## src/rtl/divider_pkg.sv

```systemverilog
// Shared constants, FSM state type and operand helper for the iterative divider.
package divider_pkg;

  localparam int DIV_W = 32;
  localparam int CNT_W = 6;

  typedef enum logic [1:0] {
    IDLE = 2'd0,
    CALC = 2'd1,
    FIX  = 2'd2,
    DONE = 2'd3
  } div_state_e;

  // Magnitude of a two's-complement operand; passes the value through when unsigned.
  function automatic logic [DIV_W-1:0] op_abs(input logic [DIV_W-1:0] val, input logic is_signed);
    return (is_signed && val[DIV_W-1]) ? (~val + 1'b1) : val;
  endfunction

endpackage

```

## src/rtl/divider_restore_step.sv

```systemverilog
// One combinational restoring-division iteration on a {remainder, quotient} pair.
module divider_restore_step
  import divider_pkg::*;
(
  input  logic [DIV_W-1:0] rem_in,
  input  logic [DIV_W-1:0] quot_in,
  input  logic [DIV_W-1:0] divisor,
  output logic [DIV_W-1:0] rem_out,
  output logic [DIV_W-1:0] quot_out
);

  logic [DIV_W:0] shifted;
  logic [DIV_W:0] trial;

  // The partial remainder is always below the divisor, so the 33-bit shift never loses data.
  assign shifted = {rem_in, quot_in[DIV_W-1]};
  assign trial   = shifted - {1'b0, divisor};

  always_comb begin
    rem_out  = shifted[DIV_W-1:0];
    quot_out = {quot_in[DIV_W-2:0], 1'b0};
    if (!trial[DIV_W]) begin
      rem_out  = trial[DIV_W-1:0];
      quot_out = {quot_in[DIV_W-2:0], 1'b1};
    end
  end

endmodule

```

## src/rtl/divider.sv

```systemverilog
// Iterative 32-bit radix-2 restoring divider (DIV/DIVU) with cancel and fixed latency.
//
// state | meaning
// IDLE  | waiting for div_start; operands and signs latched on accept
// CALC  | 32 restoring steps, one per cycle, counter 0..31
// FIX   | apply quotient/remainder signs, register results
// DONE  | div_done pulse, then back to IDLE
module divider
  import divider_pkg::*;
(
  input  logic             clk,
  input  logic             reset,
  input  logic             div_start,
  input  logic             div_signed,
  input  logic             div_cancel,
  input  logic [DIV_W-1:0] div_a,
  input  logic [DIV_W-1:0] div_b,
  output logic             div_busy,
  output logic             div_done,
  output logic [DIV_W-1:0] div_quot,
  output logic [DIV_W-1:0] div_rem
);

  div_state_e       state;
  logic [CNT_W-1:0] cnt;
  logic [DIV_W-1:0] p_rem;
  logic [DIV_W-1:0] p_quot;
  logic [DIV_W-1:0] dvsr;
  logic             quot_neg;
  logic             rem_neg;
  logic [DIV_W-1:0] step_rem;
  logic [DIV_W-1:0] step_quot;

  divider_restore_step u_step (
    .rem_in   (p_rem),
    .quot_in  (p_quot),
    .divisor  (dvsr),
    .rem_out  (step_rem),
    .quot_out (step_quot)
  );

  assign div_done = (state == DONE);

  always_ff @(posedge clk) begin
    if (reset) begin
      state    <= IDLE;
      cnt      <= '0;
      p_rem    <= '0;
      p_quot   <= '0;
      dvsr     <= '0;
      quot_neg <= 1'b0;
      rem_neg  <= 1'b0;
      div_busy <= 1'b0;
      div_quot <= '0;
      div_rem  <= '0;
    end else begin
      case (state)
        IDLE: begin
          if (div_start) begin
            p_rem    <= '0;
            p_quot   <= op_abs(div_a, div_signed);
            dvsr     <= op_abs(div_b, div_signed);
            quot_neg <= div_signed & (div_a[DIV_W-1] ^ div_b[DIV_W-1]);
            rem_neg  <= div_signed & div_a[DIV_W-1];
            cnt      <= '0;
            div_busy <= 1'b1;
            state    <= CALC;
          end
        end
        CALC: begin
          if (div_cancel) begin
            div_busy <= 1'b0;
            state    <= IDLE;
          end else begin
            p_rem  <= step_rem;
            p_quot <= step_quot;
            if (cnt == CNT_W'(DIV_W - 1)) begin
              state <= FIX;
            end else begin
              cnt <= cnt + CNT_W'(1);
            end
          end
        end
        FIX: begin
          if (div_cancel) begin
            div_busy <= 1'b0;
            state    <= IDLE;
          end else begin
            div_quot <= quot_neg ? (~p_quot + 1'b1) : p_quot;
            div_rem  <= rem_neg  ? (~p_rem + 1'b1)  : p_rem;
            state    <= DONE;
          end
        end
        DONE: begin
          div_busy <= 1'b0;
          state    <= IDLE;
        end
        default: begin
          div_busy <= 1'b0;
          state    <= IDLE;
        end
      endcase
    end
  end

endmodule

```

## config.mk

```make
export PLATFORM = asap7
export DESIGN_NAME = divider
export DESIGN_NICKNAME = d
export VERILOG_FILES = /design/src/rtl/divider_pkg.sv /design/src/rtl/divider_restore_step.sv /design/src/rtl/divider.sv
export SDC_FILE = /design/constraint.sdc
export NUM_CORES = 1
export LEC_CHECK = 0
export ABC_AREA = 1
export BUFFER_PORTS_ARGS = -buffer_cell BUFx2_ASAP7_75t_R
export CAP_MARGIN = 30
export CORE_AREA = 1.5 1.5 26.3 26.5
export CORNER = WC
export DETAILED_ROUTE_END_ITERATION = 12
export DIE_AREA = 0 0 27.8 28
export SYNTH_ARGS = -nofsm -noshare
export SYNTH_HDL_FRONTEND = slang
export SYNTH_SLANG_ARGS = --single-unit
```

## constraint.sdc

```tcl
# times in ps, capacitances in fF
create_clock -name clk -period 1320 [get_ports clk]
set_input_delay 264 -clock clk [delete_from_list [all_inputs] [get_ports clk]]
set_output_delay 264 -clock clk [all_outputs]
set_load 1 [all_outputs]
```

# Word level (Yosys, flattened, before mapping)
# Index checks and enable logic that the tools add are counted.
[totals]
register_bits = 171
in_bits = 69
elab_cells = 68
[classes]
add_sub_neg = 6
n_eq_ne = 9
muxes = 24
bitwise = 8
n_reduce_logical = 11
[ops]
columns = ["operator", "n"]
rows = [
  ["two-way mux 32 bit", 9],
  ["adder 32 x 1 -> 32 bit, second input constant", 4],
  ["NOT 32 bit", 4],
  ["one-hot mux 32 bit (2 select lines)", 2],
  ["subtractor 33 x 32 -> 33 bit", 1],
  ["two-way mux 6 bit", 3],
  ["one-hot mux 6 bit (2 select lines)", 1],
  ["two-way mux 2 bit", 4],
  ["one-hot mux 2 bit (4 select lines)", 1],
  ["AND reduction 2 bit", 4],
  ["adder 6 x 1 -> 6 bit, second input constant", 1],
  ["== test 6 x 5 -> 1 bit, second input constant", 1],
  ["!= test 2 bit, second input constant", 3],
  ["== test 2 bit, second input constant", 2],
  ["AND reduction 4 bit", 1],
  ["two-way mux 1 bit", 3],
  ["!= test 3 bit, second input constant", 1],
  ["one-hot mux 1 bit (3 select lines)", 1],
  ["AND reduction 3 bit", 1],
  ["AND 1 bit", 2],
  ["== test 2 x 1 -> 1 bit, second input constant", 1],
  ["logical AND 1 bit", 2],
  ["zero test 2 bit", 1],
  ["!= test 2 x 1 -> 1 bit, second input constant", 1],
  ["other kinds (4)", 4],
]

# Logic depth before layout (Yosys ltp)
# Gate-level depths: netlist of the first run.
[logic_depth]
depth_word = 5
depth_mapped = 14
depth_no_buf = 14

# By module
# A second synthesis of the first run with hierarchy kept.
[unflattened]
cells_unflattened = 2113
hier_area_um2 = 233.936
[modules_own_cells]
columns = ["module", "n_inst", "cells_per_inst", "area_per_inst_um2"]
rows = [
  ["divider", 1, 1517, 174.216],
  ["divider_restore_step", 1, 596, 59.720],
]

# Worst setup path after synthesis of the first run
# No wires, ideal clock.
[synth_timing]
kind = "in2reg"
startpoint = "input div_b[0]"
endpoint = "register dvsr[30]"
setup_ps = 30.0
arrival_ps = 640.3
required_time_ps = 1290.0
slack_ps = 649.7
cell_stages = 12
path_buffers = 0
path_cell_list = "NOR2x1 -> AND2x2 -> NAND2x1 -> NOR2x1 -> NAND2x1 -> NOR2x1 -> NAND2x1 -> NOR2x1 -> NAND3x1 -> OAI21x1 -> OR2x2 -> AOI21x1"
[synth_between]
elab_chain_cells = 3
[synth_lines]
columns = ["item", "line_no", "text"]
rows = [
  ["start, declared", "divider.sv:17", "input logic [DIV_W-1:0] div_b,"],
  ["NOT 32 bit", "divider_pkg.sv:16", "return (is_signed && val[DIV_W-1]) ? (~val + 1'b1) : val;"],
  ["adder 32 x 1 -> 32 bit", "divider_pkg.sv:16", ""],
  ["two-way mux 32 bit", "divider_pkg.sv:16", ""],
  ["end signal, assigned", "divider.sv:62", "dvsr <= op_abs(div_b, div_signed);"],
  ["end, declared", "divider.sv:28", "logic [DIV_W-1:0] dvsr;"],
]
# No other way between the ends.
# A chain may end at the register's enable or synchronous reset.

# Worst setup path in the final report of the first run
[layout_timing]
startpoint = "register p_rem[22]"
endpoint = "register p_quot[0]"
[layout_between]
elab_chain_cells = 4
[layout_lines]
columns = ["item", "line_no", "text"]
rows = [
  ["start, declared", "divider.sv:26", "logic [DIV_W-1:0] p_rem;"],
  ["start signal, assigned", "divider.sv:75", "p_rem <= step_rem;"],
  ["subtractor 33 x 32 -> 33 bit", "divider_restore_step.sv:17", "assign trial = shifted - {1'b0, divisor};"],
  ["two-way mux 1 bit", "divider_restore_step.sv:22", "if (!trial[DIV_W]) begin"],
  ["two-way mux 32 bit", "divider.sv:71", "if (div_cancel) begin"],
  ["one-hot mux 32 bit (2 select lines)", "divider.sv:57", "case (state)"],
  ["end signal, assigned", "divider.sv:61", "p_quot <= op_abs(div_a, div_signed);"],
  ["end signal, assigned", "divider.sv:76", "p_quot <= step_quot;"],
  ["end, declared", "divider.sv:27", "logic [DIV_W-1:0] p_quot;"],
]
# No other way between the ends. The select of a mux whose other input is x is not followed.

==> results.yml, run 1 <==
min_path:
  hold_class: "flip-flop to flip-flop"
global_routing:
  grt_pass1_wl_um: 7840
  grt_pass1_vias: 13900
  grt_max_degree: 77
  overflow: 0
  grt.total_usage_pct: 7.99
finish:
  final_common_cell: "INVx1"
  stdcell_area_um2: 231
  final_cell_mix: "263 x INVx1, 240 x AOI21x1, 213 x NAND2x1, 171 x DFFHQNx1, 148 x AO21x1"
  final_cells: 2123
  n_antenna_cell: 0
  area_delta_synth_final_pct: 8.23
  fill_cells: 3027
  layout-drive-gt1-share_pct: 28.7
  final_nets: 1996
worst_setup_path:
  crit_path_max_incr_delay_ps: 121
  worst-path-max-fanout: 16
  worstPathArrival_ps: 834
  cp_common_cell: "AOI21x1"
  cp-start-kind: "flip-flop"
  required_ps: 1414
  crit_path_top_delay_cell: "DFFHQNx1"
  path_delay_family: "compound AO/OA/AOI/OAI gates"
  crit_chain: "INVx1, NAND2x1, AOI21x1, AOI21x1, OAI21x1, AOI21x1, OAI21x1, XOR2x2, BUFx2, AO21x1, AND2x2"
  critPathKind: "flip-flop to flip-flop"
  path_buf_inv: 2
  critPathCaptureType: "flip-flop"
detailed_routing:
  drt.antenna.violating_nets: 0
  routed_wl_um: 5190
  dr.pass1.iters: 4
  drt_first_iter_violations: 258
  drc: 0
  routedWlPerCell_um: 2.44
  drt-vias-per-instance: 7.25
  dr_total_vias: 15400
yosys:
  postSynthAreaPerCell_um2: 0.115
  synth_area_um2: 213
  seq_area_frac_synth_pct: 23.4
  synth_cell_types: 37
  syn_inst: 1857
  ys_ff_latch: 171
  ys.flop_type: "DFFHQNx1"
  ys_async_sr_fraction_pct: 0
  synth_nets: 1927
  yosys_warnings: 1
floorplan:
  dieArea_um2: 778
  ios: 135
  die-height_um: 28
  start_util_pct: 34.6
  rows: 92
  core_area_um2: 616
  die_x_um: 27.8
pwr:
  cellPowerDensity_nw_per_um2: 2120
  ir_drop_uv: 1050
  p_leak_nw: 3000
placement:
  port_buffers: 134
  place_ws_ps: 538
  dp_cells: 2090
  place_area_um2: 221
  place_congestion: 0.586
  dp_hpwl_um: 4110
timing:
  hold_slack_ps: 90.1
  fin_skew_ps: 9.75
  grt_setup_unrepaired: "false"
  hold_viol_final: 0
  setup_tns_ps: 0
  fin_ws_ps: 579
  tightest_slew_ps: 280
  setup_violations: 0
  slew_viol_final: 0
  slew_headroom_pct: 12.6
  period_share_pct: 56.1
  min_period_ps: 741
  max_freq_ghz: 1.35
cts:
  root_buffer: "BUFx8"
  cts_tree: "built"
  cts_max_level: 4
  cts.sinks: 171
  numCtsBuffers: 17
  cts-resized-gates: 0
  hold_buffers: 0
  postCtsSetupBuffers: 0
  cts_buffer_depth: 2
  clk_pin_slew_worst_paths_ps: 21
  insertion_delay_ps: 118
run:
  cap_violations: 0
status:
  status: "completed"
kinds of logic (layout without fill, tap and decap cells):
kind of cell,after synthesis,in the layout,synth area share (%)
AND/OR/NAND/NOR,535,535,23.7
XOR/XNOR,149,149,11.2
AO/OA/AOI/OAI,627,627,31.9
buffers and inverters,371,453,9.49
flip-flops,171,171,23.4
adder cells (fa/ha/maj),4,4,0.281
flip-flops by register name, indices dropped and copies added (netlist names):
| signal | count |
|---|---|
| rem_neg | 1 |
| cnt | 6 |
| div_quot | 32 |
| dvsr | 32 |
| p_rem | 32 |
| quot_neg | 1 |
| div_busy | 1 |
| state | 2 |
| p_quot | 32 |
| div_rem | 32 |
per-layer routing:
metal	wire [um]	global-route usage, %
M5	136	1.73
M3	2230	14.0
M7	0	0
M2	2370	20.9
M6	0	0
M4	460	2.60
final cells by class:
class	count	area, um^2	share of cell area [%]
Timing Repair Buffer	149	11.3	4.90
Multi-Input combinational cell	1315	143	62.0
Inverter	272	12.1	5.23
Tap cell	184	5.37	2.33
Clock inverter	5	0.977	0.424
Clock buffer	27	8.08	3.50
Sequential cell	171	49.9	21.6
per-stage QoR:
step                      utilization [%]  total power, mW
after detailed placement             35.9            0.331
after global routing                 37.4            0.503
after CTS                            37.4            0.490
after global placement               35.9            0.329
final                                37.4            0.488
after floorplan                         -            0.305
report_power, final:
group,switching [mW],total (mW),internal [mW]
Sequential,0.0149,0.156,0.141
Clock,0.0549,0.161,0.105
Combinational,0.0936,0.171,0.0747
cell usage after synthesis, types with 9 or more instances:
cell / number / area, um^2
INVx1: 269 / 11.8
BUFx2: 77 / 5.61
AO21x1: 148 / 12.9
DFFHQNx1: 171 / 49.9
AND3x1: 45 / 3.94
NOR3x1: 15 / 2.41
BUFx6f: 9 / 1.31
OR3x1: 15 / 1.31
NOR2x1: 131 / 11.5
AND2x2: 52 / 4.55
OAI21x1: 89 / 10.4
OA21x2: 129 / 13.2
XNOR2x2: 28 / 4.49
NAND2x1: 213 / 18.6
AOI21x1: 240 / 28.0
NAND3x1: 22 / 3.53
XOR2x2: 121 / 19.4
AND4x1: 9 / 0.919
OR2x2: 15 / 1.31
worst paths after layout:
| kind | from | end | slack (ps) | depth (start not counted) |
|---|---|---|---|---|
| setup / recovery | p_rem[22]$_SDFFE_PP0P_ | p_quot[0]$_SDFFE_PP0P_ | 579 | 11 |
| hold / removal | cnt[1]$_SDFFE_PP0P_ | cnt[1]$_SDFFE_PP0P_ | 90 | 1 |
| setup reg to reg | p_rem[22]$_SDFFE_PP0P_ | p_quot[0]$_SDFFE_PP0P_ | 579 | 11 |
| hold reg to reg | cnt[1]$_SDFFE_PP0P_ | cnt[1]$_SDFFE_PP0P_ | 90 | 1 |
Note: power is estimated with default switching activity, not from simulation.
==> run 2: changes to the inputs <==
==> constraint.sdc (replaced) <==
# times in ps, capacitances in fF
create_clock -name clk -period 680 [get_ports clk]
set_input_delay 136 -clock clk [delete_from_list [all_inputs] [get_ports clk]]
set_output_delay 136 -clock clk [all_outputs]
set_load 1 [all_outputs]
==> run 2 against run 1 <==
Wire length is 0.27% lower. Power is 94% higher. Non-clock buffer count is 29 higher. Largest power group unchanged. Cell count is 1.3% higher. Worst setup slack worse by 530 ps. Critical path type unchanged. Largest cell class unchanged. Critical endpoint is now p_rem[17]$_SDFFE_PP0P_. Utilization is 0.32 points higher. Global-route usage hardly changed.
==> results.yml, run 2 (synthesized netlist as in run 1, its figures left out) <==
detailed_routing:
  wl_m2_um: 2270
  drt.antenna.violating_nets: 0
  wl_m4_um: 519
  dr.pass1.iters: 4
  drc: 0
  drt-vias-per-instance: 7.24
  dr_wl_m3_um: 2270
  routed_wl_um: 5170
  drt_first_iter_violations: 216
  routedWlPerCell_um: 2.40
  dr_total_vias: 15600
cts:
  cts.sinks: 171
  postCtsSetupBuffers: 0
  cts-resized-gates: 0
  clk_pin_slew_worst_paths_ps: 21
  insertion_delay_ps: 118
  cts_buffer_depth: 2
  hold_buffers: 0
  cts_max_level: 4
  cts_tree: "built"
  root_buffer: "BUFx8"
  numCtsBuffers: 17
timing:
  grt_setup_unrepaired: "false"
  tightest_slew_ps: 253
  hold_viol_final: 0
  slew_viol_final: 0
  max_freq_ghz: 1.59
  slew_headroom_pct: 20.9
  period_share_pct: 92.6
  setup_tns_ps: 0
  setup_violations: 0
  fin_skew_ps: 9.83
  min_period_ps: 630
status:
  status: "completed"
worst_setup_path:
  worstPathArrival_ps: 715
  worst-path-max-fanout: 14
  required_ps: 765
  critPathKind: "flip-flop to flip-flop"
  cp-start-kind: "flip-flop"
  critPathCaptureType: "flip-flop"
finish:
  final_common_cell: "INVx1"
  final_cell_mix: "263 x INVx1, 240 x AOI21x1, 213 x NAND2x1, 171 x DFFHQNx1, 166 x BUFx2"
  area_delta_synth_final_pct: 9.17
  n_antenna_cell: 0
  layout-drive-gt1-share_pct: 29.7
  final_nets: 2025
  final_cells: 2151
floorplan:
  ios: 135
  start_util_pct: 34.6
  die_x_um: 27.8
  rows: 92
  die-height_um: 28
  dieArea_um2: 778
  core_area_um2: 616
global_routing:
  grt_max_degree: 54
  grt_pass1_wl_um: 7880
  overflow: 0
  grt_pass1_vias: 14100
  grt.total_usage_pct: 8.00
pwr:
  cellPowerDensity_nw_per_um2: 4060
  ir_drop_uv: 2130
  p_leak_nw: 3050
run:
  cap_violations: 0
placement:
  dp_hpwl_um: 4190
  port_buffers: 134
  place_congestion: 0.588
  dp_cells: 2120
min_path:
  hold_class: "input port to flip-flop"
## run 2: report_power, final
part           switching [mW]  internal (mW)  total [mW]
logic                   0.183          0.146       0.332
clock network           0.106          0.205       0.311
registers              0.0281          0.274       0.302
total                   0.317          0.625       0.945
## run 2: layout make-up
type | instances | area [um^2]
Tap cell | 184 | 5.37
Clock buffer | 25 | 8.02
Timing Repair Buffer | 178 | 13.4
Sequential cell | 171 | 49.9
Fill cell | 2970 | 383
Clock inverter | 6 | 0.962
Inverter | 272 | 12.1
Multi-Input combinational cell | 1315 | 143
## run 2: per-layer routing
layer  vias to the layer above  global-route usage (%)  share of wire, %
M7                           -                       0                 0
M6                           0                       0                 0
M5                           0                    1.62               2.2
M4                         102                    2.87                10
M3                         753                    14.4                44
M2                        8530                    20.3                44
M1                        6186                       -                 -
## run 2: critical path: stages (launching register included)
cell,delay (ps)
DFFHQNx1,111
INVx1,61
NAND2x1,43
AOI21x1,33
AOI21x1,38
OAI21x1,25
AOI21x1,42
OAI21x1,47
XOR2x2,55
BUFx3,56
AOI21x1,32
NAND2x1,23
AOI21x1,19
## run 2: worst paths after layout
| check | startpoint | endpoint | slack, ps | cells after the start |
|---|---|---|---|---|
| worst max-delay path | p_rem[18]$_SDFFE_PP0P_ | p_rem[17]$_SDFFE_PP0P_ | 50 | 12 |
| worst min-delay path | div_b[0] | dvsr[0]$_SDFFE_PP0P_ | 55 | 2 |
| worst max register to register | p_rem[18]$_SDFFE_PP0P_ | p_rem[17]$_SDFFE_PP0P_ | 50 | 12 |
| worst min register to register | cnt[1]$_SDFFE_PP0P_ | cnt[1]$_SDFFE_PP0P_ | 90 | 1 |
## run 2: metrics by stage
step	util (%)	setup WS, ps	hold slack, ps	area (um^2)	power [mW]
after floorplan	-	114	86.4	213	0.589
after global placement	36.3	42.3	89.5	224	0.639
after detailed placement	36.3	38.7	89.9	224	0.641
after CTS	37.8	57.9	52.0	233	0.949
after global routing	37.8	25.0	50.3	233	0.975
final	37.8	50.5	55.4	233	0.945
==> run 3: changes to the inputs <==
--- a/config.mk
+++ b/config.mk
@@ -8,10 +8,14 @@
 export ABC_AREA = 1
 export BUFFER_PORTS_ARGS = -buffer_cell BUFx2_ASAP7_75t_R
 export CAP_MARGIN = 30
+export CELL_PAD_IN_SITES_DETAIL_PLACEMENT = 1
+export CELL_PAD_IN_SITES_GLOBAL_PLACEMENT = 1
 export CORE_AREA = 1.5 1.5 26.3 26.5
 export CORNER = WC
 export DETAILED_ROUTE_END_ITERATION = 12
 export DIE_AREA = 0 0 27.8 28
+export PLACE_DENSITY_LB_ADDON = 0.1
+export SETUP_SLACK_MARGIN = 2.0
 export SYNTH_ARGS = -nofsm -noshare
 export SYNTH_HDL_FRONTEND = slang
 export SYNTH_SLANG_ARGS = --single-unit
==> run 3 against run 2 <==
Sequential power hardly changed. Via count up 1.2%. Clock skew increased by 1.6 ps. Worst setup slack improved by 14 ps. Sequential share of layout area decreased by 0.11 points. Cell area grew 0.50%. Highest routed layer unchanged. Critical path depth unchanged. Fmax rose by 2.2%. Wire length increased by 14%. Largest power group unchanged. Global-route usage grew 1.2 points. Largest cell class unchanged.
==> results.yml, run 3 (synthesized netlist as in run 1, its figures left out) <==
detailed_routing:
  wl_m2_um: 2870
  wl_m4_um: 347
  dr.pass1.iters: 4
  drt-vias-per-instance: 7.29
  dr_wl_m3_um: 2560
  routedWlPerCell_um: 2.73
  routed_wl_um: 5900
  dr_total_vias: 15800
  drc: 0
  drt.antenna.violating_nets: 0
  drt_first_iter_violations: 211
cts:
  cts_max_level: 4
  clk_pin_slew_worst_paths_ps: 22
  cts_tree: "built"
  cts_buffer_depth: 2
  root_buffer: "BUFx8"
  numCtsBuffers: 17
  insertion_delay_ps: 120
  postCtsSetupBuffers: 0
  cts.sinks: 171
  cts-resized-gates: 0
  hold_buffers: 0
timing:
  fin_skew_ps: 11.4
  slew_viol_final: 0
  hold_viol_final: 0
  min_period_ps: 616
  setup_tns_ps: 0
  period_share_pct: 90.6
  grt_setup_unrepaired: "false"
  slew_headroom_pct: 27.7
  max_freq_ghz: 1.62
  tightest_slew_ps: 231
  setup_violations: 0
pwr:
  p_leak_nw: 3060
  cellPowerDensity_nw_per_um2: 4030
  ir_drop_uv: 2090
floorplan:
  core_area_um2: 616
  dieArea_um2: 778
  ios: 135
  start_util_pct: 34.6
  die-height_um: 28
  rows: 92
  die_x_um: 27.8
finish:
  fill_cells: 3852
  final_nets: 2035
  regArea_um2: 49.9
  layout-drive-gt1-share_pct: 30.1
  multi_input_area_um2: 143
  final_cells: 2162
  final_common_cell: "INVx1"
  n_antenna_cell: 0
  area_delta_synth_final_pct: 9.72
  final_cell_mix: "263 x INVx1, 240 x AOI21x1, 213 x NAND2x1, 175 x BUFx2, 171 x DFFHQNx1"
worst_setup_path:
  crit_path_max_incr_delay_ps: 115
  path_delay_family: "compound AO/OA/AOI/OAI gates"
  crit_path_top_delay_cell: "DFFHQNx1"
  cp_common_cell: "AOI21x1"
  critPathCaptureType: "flip-flop"
  worst-path-max-fanout: 16
  worstPathArrival_ps: 701
  critPathKind: "flip-flop to flip-flop"
  cp-start-kind: "flip-flop"
  path_buf_inv: 2
  crit_chain: "INVx1, NAND2x1, AOI21x1, AOI21x1, OAI21x1, AOI21x1, OAI21x1, XOR2x2, BUFx5, AOI21x1, NAND2x1, AOI21x1"
  required_ps: 765
global_routing:
  grt_pass1_vias: 14800
  grt.total_usage_pct: 9.19
  grt_pass1_wl_um: 8830
  grt_max_degree: 60
  overflow: 0
placement:
  place_congestion: 0.575
  dp_hpwl_um: 4790
  dp_cells: 2130
  port_buffers: 134
run:
  cap_violations: 0
min_path:
  hold_class: "input port to flip-flop"
status:
  status: "completed"
## run 3: cell types whose count changed in the layout (fill, tap and decap cells not counted), sizes merged
cell,previous run,this run
BUF,203,210
CKINVDC,2,6
## run 3: layout make-up
| type | instances | area share, % |
|---|---|---|
| Tap cell | 184 | 2.30 |
| Multi-Input combinational cell | 1315 | 61.1 |
| Sequential cell | 171 | 21.3 |
| Inverter | 272 | 5.16 |
| Clock buffer | 22 | 2.91 |
| Clock inverter | 10 | 1.04 |
| Timing Repair Buffer | 188 | 6.10 |
## run 3: worst paths after layout
path	endpoint	start	cells past startpoint	slack, ps
max	p_rem[12]$_SDFFE_PP0P_	p_rem[26]$_SDFFE_PP0P_	12	64
min	dvsr[26]$_SDFFE_PP0P_	div_b[26]	3	55
max reg2reg	p_rem[12]$_SDFFE_PP0P_	p_rem[26]$_SDFFE_PP0P_	12	64
min reg2reg	cnt[1]$_SDFFE_PP0P_	cnt[1]$_SDFFE_PP0P_	1	90
## run 3: report_power, final
group,internal (mW),switching (mW)
logic,0.147,0.188
clock network,0.180,0.119
registers,0.274,0.0309
## run 3: worst reg2reg max path, delay by kind of cell, from the launching register on
kind                      cells  stage delay, ps
and+or+nand+nor               2              67
DFF                           1             115
xor gates and xnor gates      1              54
buffers and inverters         2             116
AOI/OAI and AO/OA             7             229
## run 3: routing by layer
| metal | global-route usage (%) | part of all wire (%) |
|---|---|---|
| M2 | 24.5 | 49 |
| M3 | 16.3 | 43 |
| M4 | 2.40 | 5.9 |
| M5 | 1.86 | 2.0 |
| M6 | 0 | 0 |
| M7 | 0 | 0 |
## run 3: through the flow
| stage | util (%) | cell area, um^2 | setup WS [ps] | hold WS, ps | total power [mW] |
|---|---|---|---|---|---|
| 5_1_grt | 38.0 | 234 | 33.3 | 45.2 | 0.976 |
| 2_1_floorplan | - | 213 | 114 | 86.4 | 0.589 |
| 4_1_cts | 38.0 | 234 | 63.6 | 47.2 | 0.948 |
| 3_3_place_gp | 36.5 | 224 | 65.6 | 89.2 | 0.650 |
| 3_5_place_dp | 36.5 | 224 | 58.0 | 90.3 | 0.652 |
| 6_report | 38.0 | 234 | 64.1 | 54.6 | 0.941 |
